**config.mk**
```make
export PLATFORM = asap7
export DESIGN_NAME = ruler_search_controller_flat
export DESIGN_NICKNAME = d
export VERILOG_FILES = /design/src/rtl/ruler_search_controller_pkg.sv /design/src/rtl/ruler_search_controller_if.sv /design/src/rtl/ruler_search_controller_best_ruler_store.sv /design/src/rtl/ruler_search_controller.sv /design/src/flat_wrapper.sv
export SDC_FILE = /design/constraint.sdc
export NUM_CORES = 1
export LEC_CHECK = 0
export BUFFER_PORTS_ARGS = -buffer_cell BUFx2_ASAP7_75t_R
export CAP_MARGIN = 15
export CORE_ASPECT_RATIO = 1.5
export CORE_MARGIN = 2
export CORE_UTILIZATION = 30
export CORNER = TC
export DETAILED_ROUTE_END_ITERATION = 16
export GPL_ROUTABILITY_DRIVEN = 0
export SLEW_MARGIN = 20
export SYNTH_ARGS = -nofsm -noshare
export SYNTH_HDL_FRONTEND = slang
export SYNTH_SLANG_ARGS = --single-unit
```
**constraint.sdc**
```tcl
# times in ps, capacitances in fF
create_clock -name clock -period 511 [get_ports clock]
set_input_delay 102.2 -clock clock [delete_from_list [all_inputs] [get_ports clock]]
set_output_delay 102.2 -clock clock [all_outputs]
set_load 1 [all_outputs]
```
**src/rtl/ruler_search_controller_pkg.sv**
```systemverilog
// Shared types and helpers for the Golomb-ruler search controller.
package ruler_pkg;
  localparam int VAL_W   = 9;
  localparam int LEVEL_W = 7;

  typedef enum logic [2:0] {
    S_IDLE,
    S_CLEAR,
    S_ISSUE,
    S_WAIT,
    S_COMMIT,
    S_DONE
  } state_t;

  function automatic int marks_w(input int n);
    return (n + 1) * VAL_W;
  endfunction

  // The leaf mark sits in the least-significant field of the marks bus.
  function automatic logic [VAL_W-1:0] leaf_mark(input logic [VAL_W-1:0] lsb_field);
    return lsb_field;
  endfunction
endpackage

```
**src/rtl/ruler_search_controller_if.sv**
```systemverilog
// Controller <-> mark-counter chain bundle.
// Handshake: step is a one-cycle request; counter_ready may be held or pulsed and is
// only honoured from the cycle after step; next_enabled/success/marks_in are valid with it.
interface ruler_search_controller_if import ruler_pkg::*; #(
  parameter int NUMPOSITIONS = 5
);
  logic [LEVEL_W-1:0]               enabled;
  logic [VAL_W-1:0]                 limit;
  logic                             counters_clear;
  logic                             step;
  logic                             counter_ready;
  logic [LEVEL_W-1:0]               next_enabled;
  logic                             success;
  logic [marks_w(NUMPOSITIONS)-1:0] marks_in;

  modport master (
    output enabled, limit, counters_clear, step,
    input  counter_ready, next_enabled, success, marks_in
  );

  modport slave (
    input  enabled, limit, counters_clear, step,
    output counter_ready, next_enabled, success, marks_in
  );
endinterface

```
**src/rtl/ruler_search_controller_best_ruler_store.sv**
```systemverilog
// Best-ruler register: latches the winning ruler, counts successes and tightens the limit.
module best_ruler_store import ruler_pkg::*; #(
  parameter int NUMPOSITIONS = 5
) (
  input  logic                             clock,
  input  logic                             reset,
  input  logic                             clear_i,
  input  logic [VAL_W-1:0]                 init_limit_i,
  input  logic                             commit_i,
  input  logic [marks_w(NUMPOSITIONS)-1:0] marks_i,
  output logic [VAL_W-1:0]                 limit_o,
  output logic [marks_w(NUMPOSITIONS)-1:0] best_marks_o,
  output logic                             best_valid_o,
  output logic [15:0]                      found_count_o
);
  logic [VAL_W-1:0] leaf;
  assign leaf = leaf_mark(marks_i[VAL_W-1:0]);

  always_ff @(posedge clock or negedge reset) begin
    if (!reset) begin
      limit_o       <= '0;
      best_marks_o  <= '0;
      best_valid_o  <= 1'b0;
      found_count_o <= '0;
    end else if (clear_i) begin
      limit_o       <= init_limit_i;
      best_valid_o  <= 1'b0;
      found_count_o <= '0;
    end else if (commit_i) begin
      // commit_i is only raised for a nonzero leaf, so this never wraps
      limit_o      <= leaf - 1'b1;
      best_marks_o <= marks_i;
      best_valid_o <= 1'b1;
      if (found_count_o != 16'hFFFF) found_count_o <= found_count_o + 16'd1;
    end
  end
endmodule

```
**src/rtl/ruler_search_controller.sv**
```systemverilog
// Top sequencer of the optimal-Golomb-ruler search. Optional step counter: RULER_STATS_EN.
module ruler_search_controller import ruler_pkg::*; #(
  parameter int NUMPOSITIONS = 5,
  parameter int MAXVALUE     = 500
) (
  input  logic                             clock,
  input  logic                             reset,
  input  logic                             start,
  input  logic [VAL_W-1:0]                 initial_limit,
  ruler_search_controller_if.master        cif,
  output logic [marks_w(NUMPOSITIONS)-1:0] best_marks,
  output logic                             best_valid,
  output logic [15:0]                      found_count,
  output logic                             busy,
  output logic                             done,
  output logic                             error,
  output logic [31:0]                      step_count,
  output state_t                           dbg_state
);
  localparam int MW = marks_w(NUMPOSITIONS);

  state_t             state_q, state_d;
  logic [LEVEL_W-1:0] enabled_q, enabled_d;
  logic               error_q, error_d, busy_q, busy_d, done_q, done_d;
  logic               clear_q, clear_d, step_q, step_d;
  logic [LEVEL_W-1:0] cap_next_q;
  logic               cap_success_q;
  logic [MW-1:0]      cap_marks_q;
  logic               cap_en, accept, commit;
  logic [VAL_W-1:0]   leaf, new_limit, limit, init_clamped;
  logic               at_leaf, leaf_ok;

  assign leaf         = leaf_mark(cap_marks_q[VAL_W-1:0]);
  assign at_leaf      = (enabled_q == LEVEL_W'(NUMPOSITIONS));
  assign leaf_ok      = cap_success_q && at_leaf && (leaf != '0);
  assign new_limit    = leaf_ok ? (leaf - 1'b1) : limit;
  assign init_clamped = (initial_limit > VAL_W'(MAXVALUE)) ? VAL_W'(MAXVALUE) : initial_limit;

  always_ff @(posedge clock or negedge reset) begin
    if (!reset) begin
      state_q       <= S_IDLE;
      enabled_q     <= '0;
      error_q       <= 1'b0;
      busy_q        <= 1'b0;
      done_q        <= 1'b0;
      clear_q       <= 1'b0;
      step_q        <= 1'b0;
      cap_next_q    <= '0;
      cap_success_q <= 1'b0;
      cap_marks_q   <= '0;
    end else begin
      state_q   <= state_d;
      enabled_q <= enabled_d;
      error_q   <= error_d;
      busy_q    <= busy_d;
      done_q    <= done_d;
      clear_q   <= clear_d;
      step_q    <= step_d;
      if (cap_en) begin
        cap_next_q    <= cif.next_enabled;
        cap_success_q <= cif.success;
        cap_marks_q   <= cif.marks_in;
      end
    end
  end

  always_comb begin
    state_d   = state_q;
    enabled_d = enabled_q;
    error_d   = error_q;
    busy_d    = busy_q;
    done_d    = done_q;
    cap_en    = 1'b0;
    accept    = 1'b0;
    commit    = 1'b0;
    case (state_q)
      S_IDLE, S_DONE: begin
        if (start) begin
          accept    = 1'b1;
          enabled_d = LEVEL_W'(1);
          error_d   = 1'b0;
          done_d    = 1'b0;
          busy_d    = 1'b1;
          state_d   = S_CLEAR;
        end
      end
      S_CLEAR: state_d = S_ISSUE;
      S_ISSUE: state_d = S_WAIT;
      S_WAIT: begin
        if (cif.counter_ready) begin
          cap_en  = 1'b1;
          state_d = S_COMMIT;
        end
      end
      S_COMMIT: begin
        commit    = leaf_ok;
        enabled_d = cap_next_q;
        // a success reported above the leaf is a protocol fault, but the step still commits
        if (cap_success_q && !at_leaf) error_d = 1'b1;
        if (cap_next_q > LEVEL_W'(NUMPOSITIONS)) begin
          error_d = 1'b1;
          state_d = S_DONE;
        end else if (cap_next_q == '0 || new_limit == '0) begin
          state_d = S_DONE;
        end else begin
          state_d = S_ISSUE;
        end
        if (state_d == S_DONE) begin
          busy_d = 1'b0;
          done_d = 1'b1;
        end
      end
      default: state_d = S_IDLE;
    endcase
    clear_d = (state_d == S_CLEAR);
    step_d  = (state_d == S_ISSUE);
  end

  best_ruler_store #(.NUMPOSITIONS(NUMPOSITIONS)) u_store (
    .clock         (clock),
    .reset         (reset),
    .clear_i       (accept),
    .init_limit_i  (init_clamped),
    .commit_i      (commit),
    .marks_i       (cap_marks_q),
    .limit_o       (limit),
    .best_marks_o  (best_marks),
    .best_valid_o  (best_valid),
    .found_count_o (found_count)
  );

`ifdef RULER_STATS_EN
  logic [31:0] step_count_q;
  always_ff @(posedge clock or negedge reset) begin
    if (!reset)      step_count_q <= '0;
    else if (accept) step_count_q <= '0;
    else if (step_q) step_count_q <= step_count_q + 32'd1;
  end
  assign step_count = step_count_q;
`else
  assign step_count = '0;
`endif

  assign cif.enabled        = enabled_q;
  assign cif.limit          = limit;
  assign cif.counters_clear = clear_q;
  assign cif.step           = step_q;
  assign busy               = busy_q;
  assign done               = done_q;
  assign error              = error_q;
  assign dbg_state          = state_q;
endmodule
```
**src/flat_wrapper.sv**
```systemverilog
// flat-port wrapper written by rule: the top's interface ports become plain ports
module ruler_search_controller_flat import ruler_pkg::*;
#(
  parameter int NUMPOSITIONS = 5,
  parameter int MAXVALUE     = 500
)
  (clock, reset, start, initial_limit, best_marks, best_valid, found_count, busy, done, error, step_count, dbg_state, cif_enabled, cif_limit, cif_counters_clear, cif_step, cif_counter_ready, cif_next_enabled, cif_success, cif_marks_in);
  ruler_search_controller_if #(.NUMPOSITIONS(NUMPOSITIONS)) cif_i ();
  input  logic clock;
  input  logic reset;
  input  logic start;
  input  logic [VAL_W-1:0] initial_limit;
  output logic [marks_w(NUMPOSITIONS)-1:0] best_marks;
  output logic best_valid;
  output logic [15:0] found_count;
  output logic busy;
  output logic done;
  output logic error;
  output logic [31:0] step_count;
  output state_t dbg_state;
  output wire logic [$bits(cif_i.enabled)-1:0] cif_enabled;
  output wire logic [$bits(cif_i.limit)-1:0] cif_limit;
  output wire logic [$bits(cif_i.counters_clear)-1:0] cif_counters_clear;
  output wire logic [$bits(cif_i.step)-1:0] cif_step;
  input wire logic [$bits(cif_i.counter_ready)-1:0] cif_counter_ready;
  input wire logic [$bits(cif_i.next_enabled)-1:0] cif_next_enabled;
  input wire logic [$bits(cif_i.success)-1:0] cif_success;
  input wire logic [$bits(cif_i.marks_in)-1:0] cif_marks_in;
  assign cif_enabled = cif_i.enabled;
  assign cif_limit = cif_i.limit;
  assign cif_counters_clear = cif_i.counters_clear;
  assign cif_step = cif_i.step;
  assign cif_i.counter_ready = cif_counter_ready;
  assign cif_i.next_enabled = cif_next_enabled;
  assign cif_i.success = cif_success;
  assign cif_i.marks_in = cif_marks_in;
  ruler_search_controller #(.NUMPOSITIONS(NUMPOSITIONS), .MAXVALUE(MAXVALUE)) u_core (.clock(clock), .reset(reset), .start(start), .initial_limit(initial_limit), .cif(cif_i), .best_marks(best_marks), .best_valid(best_valid), .found_count(found_count), .busy(busy), .done(done), .error(error), .step_count(step_count), .dbg_state(dbg_state));
endmodule
```
==> impl_results.md, run 1 <==
* Outcome: finished, final reports clean
* Final Util at 0.389
* CORE AREA at between 300 and 400 µm²
* TritonCTS clock tree: built
* Relative slew margins at 0.465
* Final hold viol count at 0
* WL per Instance at 2.13 µm
* PortBufs at 169
* Setup_tns at 0 ps
* Final #Nets at roughly 1.1k
* Clock Pin Slew Worst Setup and Hold Paths at between 10 and 15 ps
* Cts hold-fix bufs at 0
* Inserted Diodes at 0
* Worst Path Max Fanout at 55
* Postcts setup bufs at 0
* Max cap viols at 0
* Slew @ Worst Pin at 171 ps
* Ports at 202
* Crit share post-route at 0.779
* Min Tclk post-route at 398 ps
* ANT nets after route at 0
* Root buf cell: BUFx8
* DP HPWL at between 2 and 2.5 mm
* Critical-path cell list: AND4x2, NAND3x1, AND3x1, AND2x4, BUFx3, NAND2x1, OA21x2
* CP required at 570 ps
* DIE HEIGHT at 27.3 µm
* Post-Syn Instances at 722
* Fillers at 1753
* Largest net degree at the start of global routing at 86
* Fmax at 2510 MHz
* Slowest CP cell: DFFASRHQNx1
* Top cells by area, synth: DFFASRHQNx1, OA21x2, AO21x1, NOR2x1, NAND2x1
* Most common cell after layout, fill and taps aside: BUFx2
* Syn Std Cell Area at around 110 µm²
* Setup violations, final at 0
* First-pass GRT wire length at approximately 4 mm
* Share of layout cells above drive strength 1 at 0.309
* Die W at 19.5 µm
* Post-synth cell types at 37
* Seq/Total Area, Yosys at 0.549
* # clock sinks at 157
* Via count at 7284
* Hold Crit Class: in -> async
* Initial DRC count at 164
* CP Class: reg -> reg
* Crit. End Element: register
* Grt total ovfl at 0
* Top FF cell, synth: DFFASRHQNx1
* Synth Warn # at 1
* Pwr Density at around 11000 nW/µm²
* DRC at 0
* Clock Skew at 6.69 ps
* Area occupied by multi-input gates at 38.9 µm²
* Avg Cell Area, Syn at 0.150 µm²
* Vias in the first global route at between 6k and 7k
* Area Growth Syn to Fin at 27.1%
* Pleak at 99.8 nW
* Via density per instance at 5.94
* H-tree levels at 4
* Core Rows at 85
* Clock tree buffer depth at 2
* Register area at 59.5 µm²
* Die area at approximately 530 µm²
* Max Slew Vio Count at 0
* Num CTS Buffers at 17
* Synthesis-stage register bit count at approximately 160
* Crit path DAT at roughly 460 ps
* CP Launch Type: register
* Unrepaired setup endpoints after global routing: no
* Post-synth ARST share at 1.00
* CP peak stage delay at 84 ps
* Skew-Pair Late Insertion Delay at 81 ps
* Area share of the largest cell type after synthesis at 0.549
* Drt total wl at 2.61 mm
* Global Route Usage Sum at 0.0591
* Peak VDD IR at between 0.003 and 0.004 V
* Most frequent cells in the layout: BUFx2, DFFASRHQNx1, TIEHIx1
* Initial Utilization at 0.306
* # resized after CTS at 0
* Pre-antenna DRT Iters at 3
* Synth area leader: DFFASRHQNx1
==> kinds of logic (layout without fill, tap and decap cells) <==
kind of cell | after synthesis | count (layout) | share of synthesized area
AOI/OAI and AO/OA | 174 | 174 | 0.164
xor gates and xnor gates | 11 | 11 | 0.0163
buffers and inverters | 173 | 321 | 0.0922
other | 2 | 189 | 0.000806
DFF | 157 | 157 | 0.549
and+or+nand+nor | 204 | 204 | 0.177
adders and majority gates | 1 | 1 | 0.00121
==> cell usage after synthesis (3+ instances only) <==
library cell and n:
AND2x2 10, AND3x1 20, AND4x1 9, AND5x1 3, AO21x1 72, AOI21x1 5
BUFx2 54, BUFx3 8, BUFx6f 5, DFFASRHQNx1 157, INVx1 106, NAND2x1 60
NAND3x1 4, NOR2x1 66, OA211x2 6, OA21x2 69, OAI21x1 5, OAI22x1 10
OR2x2 7, OR3x1 11, OR4x1 5, XNOR2x2 9
==> final timing paths <==
| kind | start | to | slack, ps | cells after the start |
|---|---|---|---|---|
| worst max-delay path | u_core.cap_marks_q[1]$_DFFE_PN0P_ | u_core.u_store.best_marks_o[20]$_DFFE_PN0P_ | 113 | 7 |
| worst min-delay path | reset | u_core.u_store.best_marks_o[49]$_DFFE_PN0P_ | 19 | 1 |
| worst max register to register | u_core.cap_marks_q[1]$_DFFE_PN0P_ | u_core.u_store.best_marks_o[20]$_DFFE_PN0P_ | 113 | 7 |
| worst min register to register | u_core.busy$_DFFE_PN0P_ | u_core.busy$_DFFE_PN0P_ | 57 | 1 |
| max in group asynchronous | reset | u_core.u_store.best_marks_o[27]$_DFFE_PN0P_ | 375 | 3 |
| min in group clock | cif_marks_in[32] | u_core.cap_marks_q[32]$_DFFE_PN0P_ | 41 | 2 |
==> flip-flops by register name, summed over array words and instances, names as in the netlist <==
signal / count
u_core.error: 1
u_core.cif.counters_clear: 1
u_core.cap_success_q: 1
u_core.dbg_state: 3
u_core.busy: 1
u_core.u_store.best_valid_o: 1
u_core.cif.step: 1
u_core.u_store.limit_o: 9
u_core.done: 1
u_core.cap_next_q: 7
u_core.u_store.found_count_o: 16
u_core.cif.enabled: 7
u_core.cap_marks_q: 54
u_core.u_store.best_marks_o: 54
==> metrics by stage <==
step           hold slack (ps)  instance area, µm²  power (mW)  cells  worst slack [ps]
5_1_grt                   15.7                 138        1.62   1227              99.9
6_report                  19.2                 138        1.56   1227               113
3_3_place_gp              56.9                 130        1.15   1193               122
3_5_place_dp              57.4                 130        1.15   1193               115
2_1_floorplan             55.1                 117        1.01    909               204
4_1_cts                   35.5                 137        1.57   1225               111
==> metal layers <==
layer / track usage / wire length [µm] / vias up
M7: 0 / 0 / -
M6: 0 / 0 / 0
M5: 0.0293 / 161 / 2
M4: 0.0386 / 367 / 103
M3: 0.106 / 1140 / 463
M2: 0.120 / 937 / 3969
M1: - / - / 2747
==> report_power, final <==
group | internal [mW] | leakage (nW) | switching (mW) | total [mW]
Combinational | 0.277 | 64.7 | 0.249 | 0.526
Sequential | 0.501 | 24.8 | 0.113 | 0.614
Clock | 0.260 | 10.4 | 0.159 | 0.418
Total | 1.04 | 99.8 | 0.521 | 1.56
==> layout make-up <==
class,count,share of cell area
timing repair buffer,183,0.106
multi-input combinational,390,0.282
clock inverter,7,0.00613
tie,189,0.0599
sequential,157,0.432
inverter,106,0.0336
clock buffer,25,0.0453
tap,170,0.0359
==> critical path: cells and delay by family (launching register included) <==
kind | cells | cell delay [ps]
compound gates | 1 | 24
buf+inv | 1 | 59
flops | 1 | 84
simple gates | 5 | 200
(Power assumes the default switching activity.)
==> run 2: changes to the inputs <==
- ABC_AREA: default -> 1
- clock period: 511 -> 400 ps (I/O delays scaled with it)
==> run 2 against run 1 <==
Compared with the run above:
- synthesized cell count increased by 8.3%
- via count grew 2.9%
- worst hold slack got worse by 2.8 ps
- critical path depth grew 3
- first-iteration DRC count is 3.0% higher
- sequential power grew 18%
- design area increased by 4.3%
- total power up 29%
- global-route usage is essentially flat
- wire length is 3.7% higher
- area after synthesis rose by 2.9%
- sequential share of layout area shrank 1.8 points
==> impl_results.md, run 2 <==
* Crit share post-route at 0.946
* WP buf/inv at 2
* DRC at 0
* Initial DRC count at ~170
* First-pass GRT wire length at 4.02 mm
* Die W at 19.7 µm
* Avg Cell Area, Syn at approximately 0.14 µm²
* DIE HEIGHT at 27.6 µm
* Clock tree buffer depth at 2
* Hold Crit Class: in -> reg
* Clock Pin Slew Worst Setup and Hold Paths at 15 ps
* Top FF cell, synth: DFFASRHQNx1
* Area Growth Syn to Fin at 28.9%
* Via density per instance at 5.74
* Drt total wl at 2.71 mm
* Pre-antenna DRT Iters at 4
* Vias in the first global route at 7200
* Final #Nets at 1195
* Min-Delay Endpoint: u_core.cap_marks_q[35]$_DFFE_PN0P_
* Max Slew Vio Count at 0
* Relative slew margins at 0.617
* Outcome: finished, final reports clean
* Final hold viol count at 0
* Top Registers: u_core.cap_marks_q (54), u_core.u_store.best_marks_o (54), u_core.u_store.found_count_o (16)
* Worst R2R End: u_core.u_store.best_marks_o[46]$_DFFE_PN0P_
* M2 WL at between 1 and 1.5 mm
* Crit. End Element: register
* Core Rows at 86
* ANT nets after route at 0
* Synth Warn # at 1
* Post-Syn Instances at ~780
* Setup_tns at 0 ps
* Num CTS Buffers at 17
* TritonCTS clock tree: built
* H-tree levels at 4
* CP peak stage delay at around 72 ps
* Most common cell after layout, fill and taps aside: BUFx2
* Pleak at 105 nW
* Register area at 59.5 µm²
* Pwr Density at 13900 nW/µm²
* WL M4 at 358 µm
* Share of layout cells above drive strength 1 at 0.234
* Via count at 7492
* Unrepaired setup endpoints after global routing: no
* Largest net degree at the start of global routing at 108
* Hold path depth at 2
* CP Launch Type: register
* Top cells by area, synth: DFFASRHQNx1, AO21x1, NOR2x1, INVx1, BUFx2
* Fillers at about 1.8k
* # clock sinks at roughly 160
* Root buf cell: BUFx8
* Slowest CP cell: DFFASRHQNx1
* Seq/Total Area, Yosys at 0.533
* CORE AREA at 364 µm²
* Area share of the largest cell type after synthesis at 0.533
* Cell family with most CP delay: simple AND/OR/NAND/NOR gates
* Worst Path Max Fanout at 49
* M3 Routed Length at about 1.2 mm
* Most frequent cell after synthesis: DFFASRHQNx1
* Syn Std Cell Area at ~110 µm²
* Worst r2r src: u_core.cap_marks_q[0]$_DFFE_PN0P_
* Inserted Diodes at 0
* Grt total ovfl at 0
* Crit path DAT at 439 ps
* CP required at between 400 and 500 ps
* Pwr Total at 2.00 mW
* Synthesis-stage register bit count at 157
* DP HPWL at 2.04 mm
* Ports at between 200 and 250
* Clock Skew at 10.1 ps
* R2R Setup Slk at between 20 and 25 ps
* PortBufs at 169
* Global Route Usage Sum at 0.0589
* Hold slack at 16.4 ps
* Min Tclk post-route at approximately 380 ps
* Fmax at 2640 MHz
* Synth area leader: DFFASRHQNx1
* Most frequent cells in the layout: BUFx2, DFFASRHQNx1, TIEHIx1
* Peak VDD IR at 0.00414 V
* Die area at roughly 550 µm²
* Max cap viols at 0
* Area occupied by multi-input gates at 41.6 µm²
* Post-synth cell types at 29
* Min-delay src: cif_marks_in[35]
* Post-synth ARST share at 1.00
* Setup violations, final at 0
* Slew @ Worst Pin at 123 ps
* Critical-path cell list: NAND2x2, NOR2x1, NAND2x2, NOR2x1, AOI21x1, NAND2x2, BUFx10, BUFx24, NOR2x1, AO21x1
* CP Class: reg -> reg
* WL per Instance at a little over 2 µm
* Initial Utilization at 0.307
* Skew-Pair Late Insertion Delay at 83 ps
* Reg2Reg Depth at 10
* Top post-synthesis cells by count: DFFASRHQNx1, AO21x1, NOR2x1
-- run 2: cell types whose count changed after synthesis, sizes merged, moves of 5 or more --
cell | previous run | this run
AND2 | 12 | 5
AND4 | 10 | 5
AO21 | 72 | 130
INV | 106 | 128
NAND2 | 60 | 48
NOR2 | 66 | 130
OA21 | 69 | 11
OA211 | 6 | 0
OAI21 | 5 | 32
OAI22 | 10 | 1
OR2 | 7 | 1
XNOR2 | 9 | 0
XOR2 | 2 | 12
-- run 2: final cells by class --
cell class,instances,area share
Tap cell,172,0.0349
Clock buffer,20,0.0402
Inverter,128,0.0391
Tie cell,189,0.0575
Multi-Input combinational cell,431,0.289
Sequential cell,157,0.414
Timing Repair Buffer,196,0.114
Clock inverter,12,0.0116
-- run 2: metrics by stage --
stage                     area, µm²   util  worst slack [ps]  cells
after CTS                       142  0.390              33.5   1297
after global routing            144  0.396              2.45   1305
after global placement          135  0.370              41.9   1265
after detailed placement        135  0.370              30.8   1265
after floorplan                 120      -              36.9    969
final                           144  0.396              21.7   1305
-- run 2: what timing repair did --
| action | 4_1_cts | 5_1_grt |
|---|---|---|
| gates resized for setup | 0 | 0 |
| endpoints found under the setup margin | 0 | 32 |
| setup buffers | 0 | 3 |
| hold buffers | 0 | 0 |
-- run 2: metal layers --
layer | up-vias | part of all wire | global-route usage
M1 | 2903 | - | -
M2 | 4093 | 0.37 | 0.123
M3 | 408 | 0.45 | 0.106
M4 | 88 | 0.13 | 0.0396
M5 | 0 | 0.047 | 0.0233
M6 | 0 | 0 | 0
M7 | - | 0 | 0
-- run 2: power breakdown --
part	leakage, nW	switching (mW)	internal [mW]
sequential	24.7	0.127	0.596
combinational	69.6	0.398	0.335
clock	10.7	0.224	0.324
total	105	0.748	1.26
-- run 2: kinds of logic (layout without fill, tap and decap cells) --
family | after synthesis | in the layout | synth area share
buffers and inverters | 192 | 356 | 0.0933
AND/OR/NAND/NOR | 231 | 231 | 0.191
flip-flops | 157 | 157 | 0.533
AO/OA/AOI/OAI | 188 | 188 | 0.164
other | 2 | 189 | 0.000784
XOR/XNOR | 12 | 12 | 0.0172
-- run 2: worst max-delay path by stage --
stage                     cells past startpoint  slack (ps)                         startpoint                                            to
after detailed placement                      9          31  u_core.cap_marks_q[0]$_DFFE_PN0P_   u_core.u_store.best_marks_o[47]$_DFFE_PN0P_
after global routing                         10           2  u_core.cap_marks_q[0]$_DFFE_PN0P_   u_core.u_store.best_marks_o[47]$_DFFE_PN0P_
final                                        10          22  u_core.cap_marks_q[0]$_DFFE_PN0P_   u_core.u_store.best_marks_o[46]$_DFFE_PN0P_
after global placement                        9          42  u_core.cap_marks_q[0]$_DFFE_PN0P_   u_core.u_store.best_marks_o[47]$_DFFE_PN0P_
after floorplan                              10          37  u_core.cap_marks_q[1]$_DFFE_PN0P_  u_core.u_store.found_count_o[11]$_DFFE_PN0P_
after CTS                                     9          34  u_core.cap_marks_q[0]$_DFFE_PN0P_   u_core.u_store.best_marks_o[47]$_DFFE_PN0P_
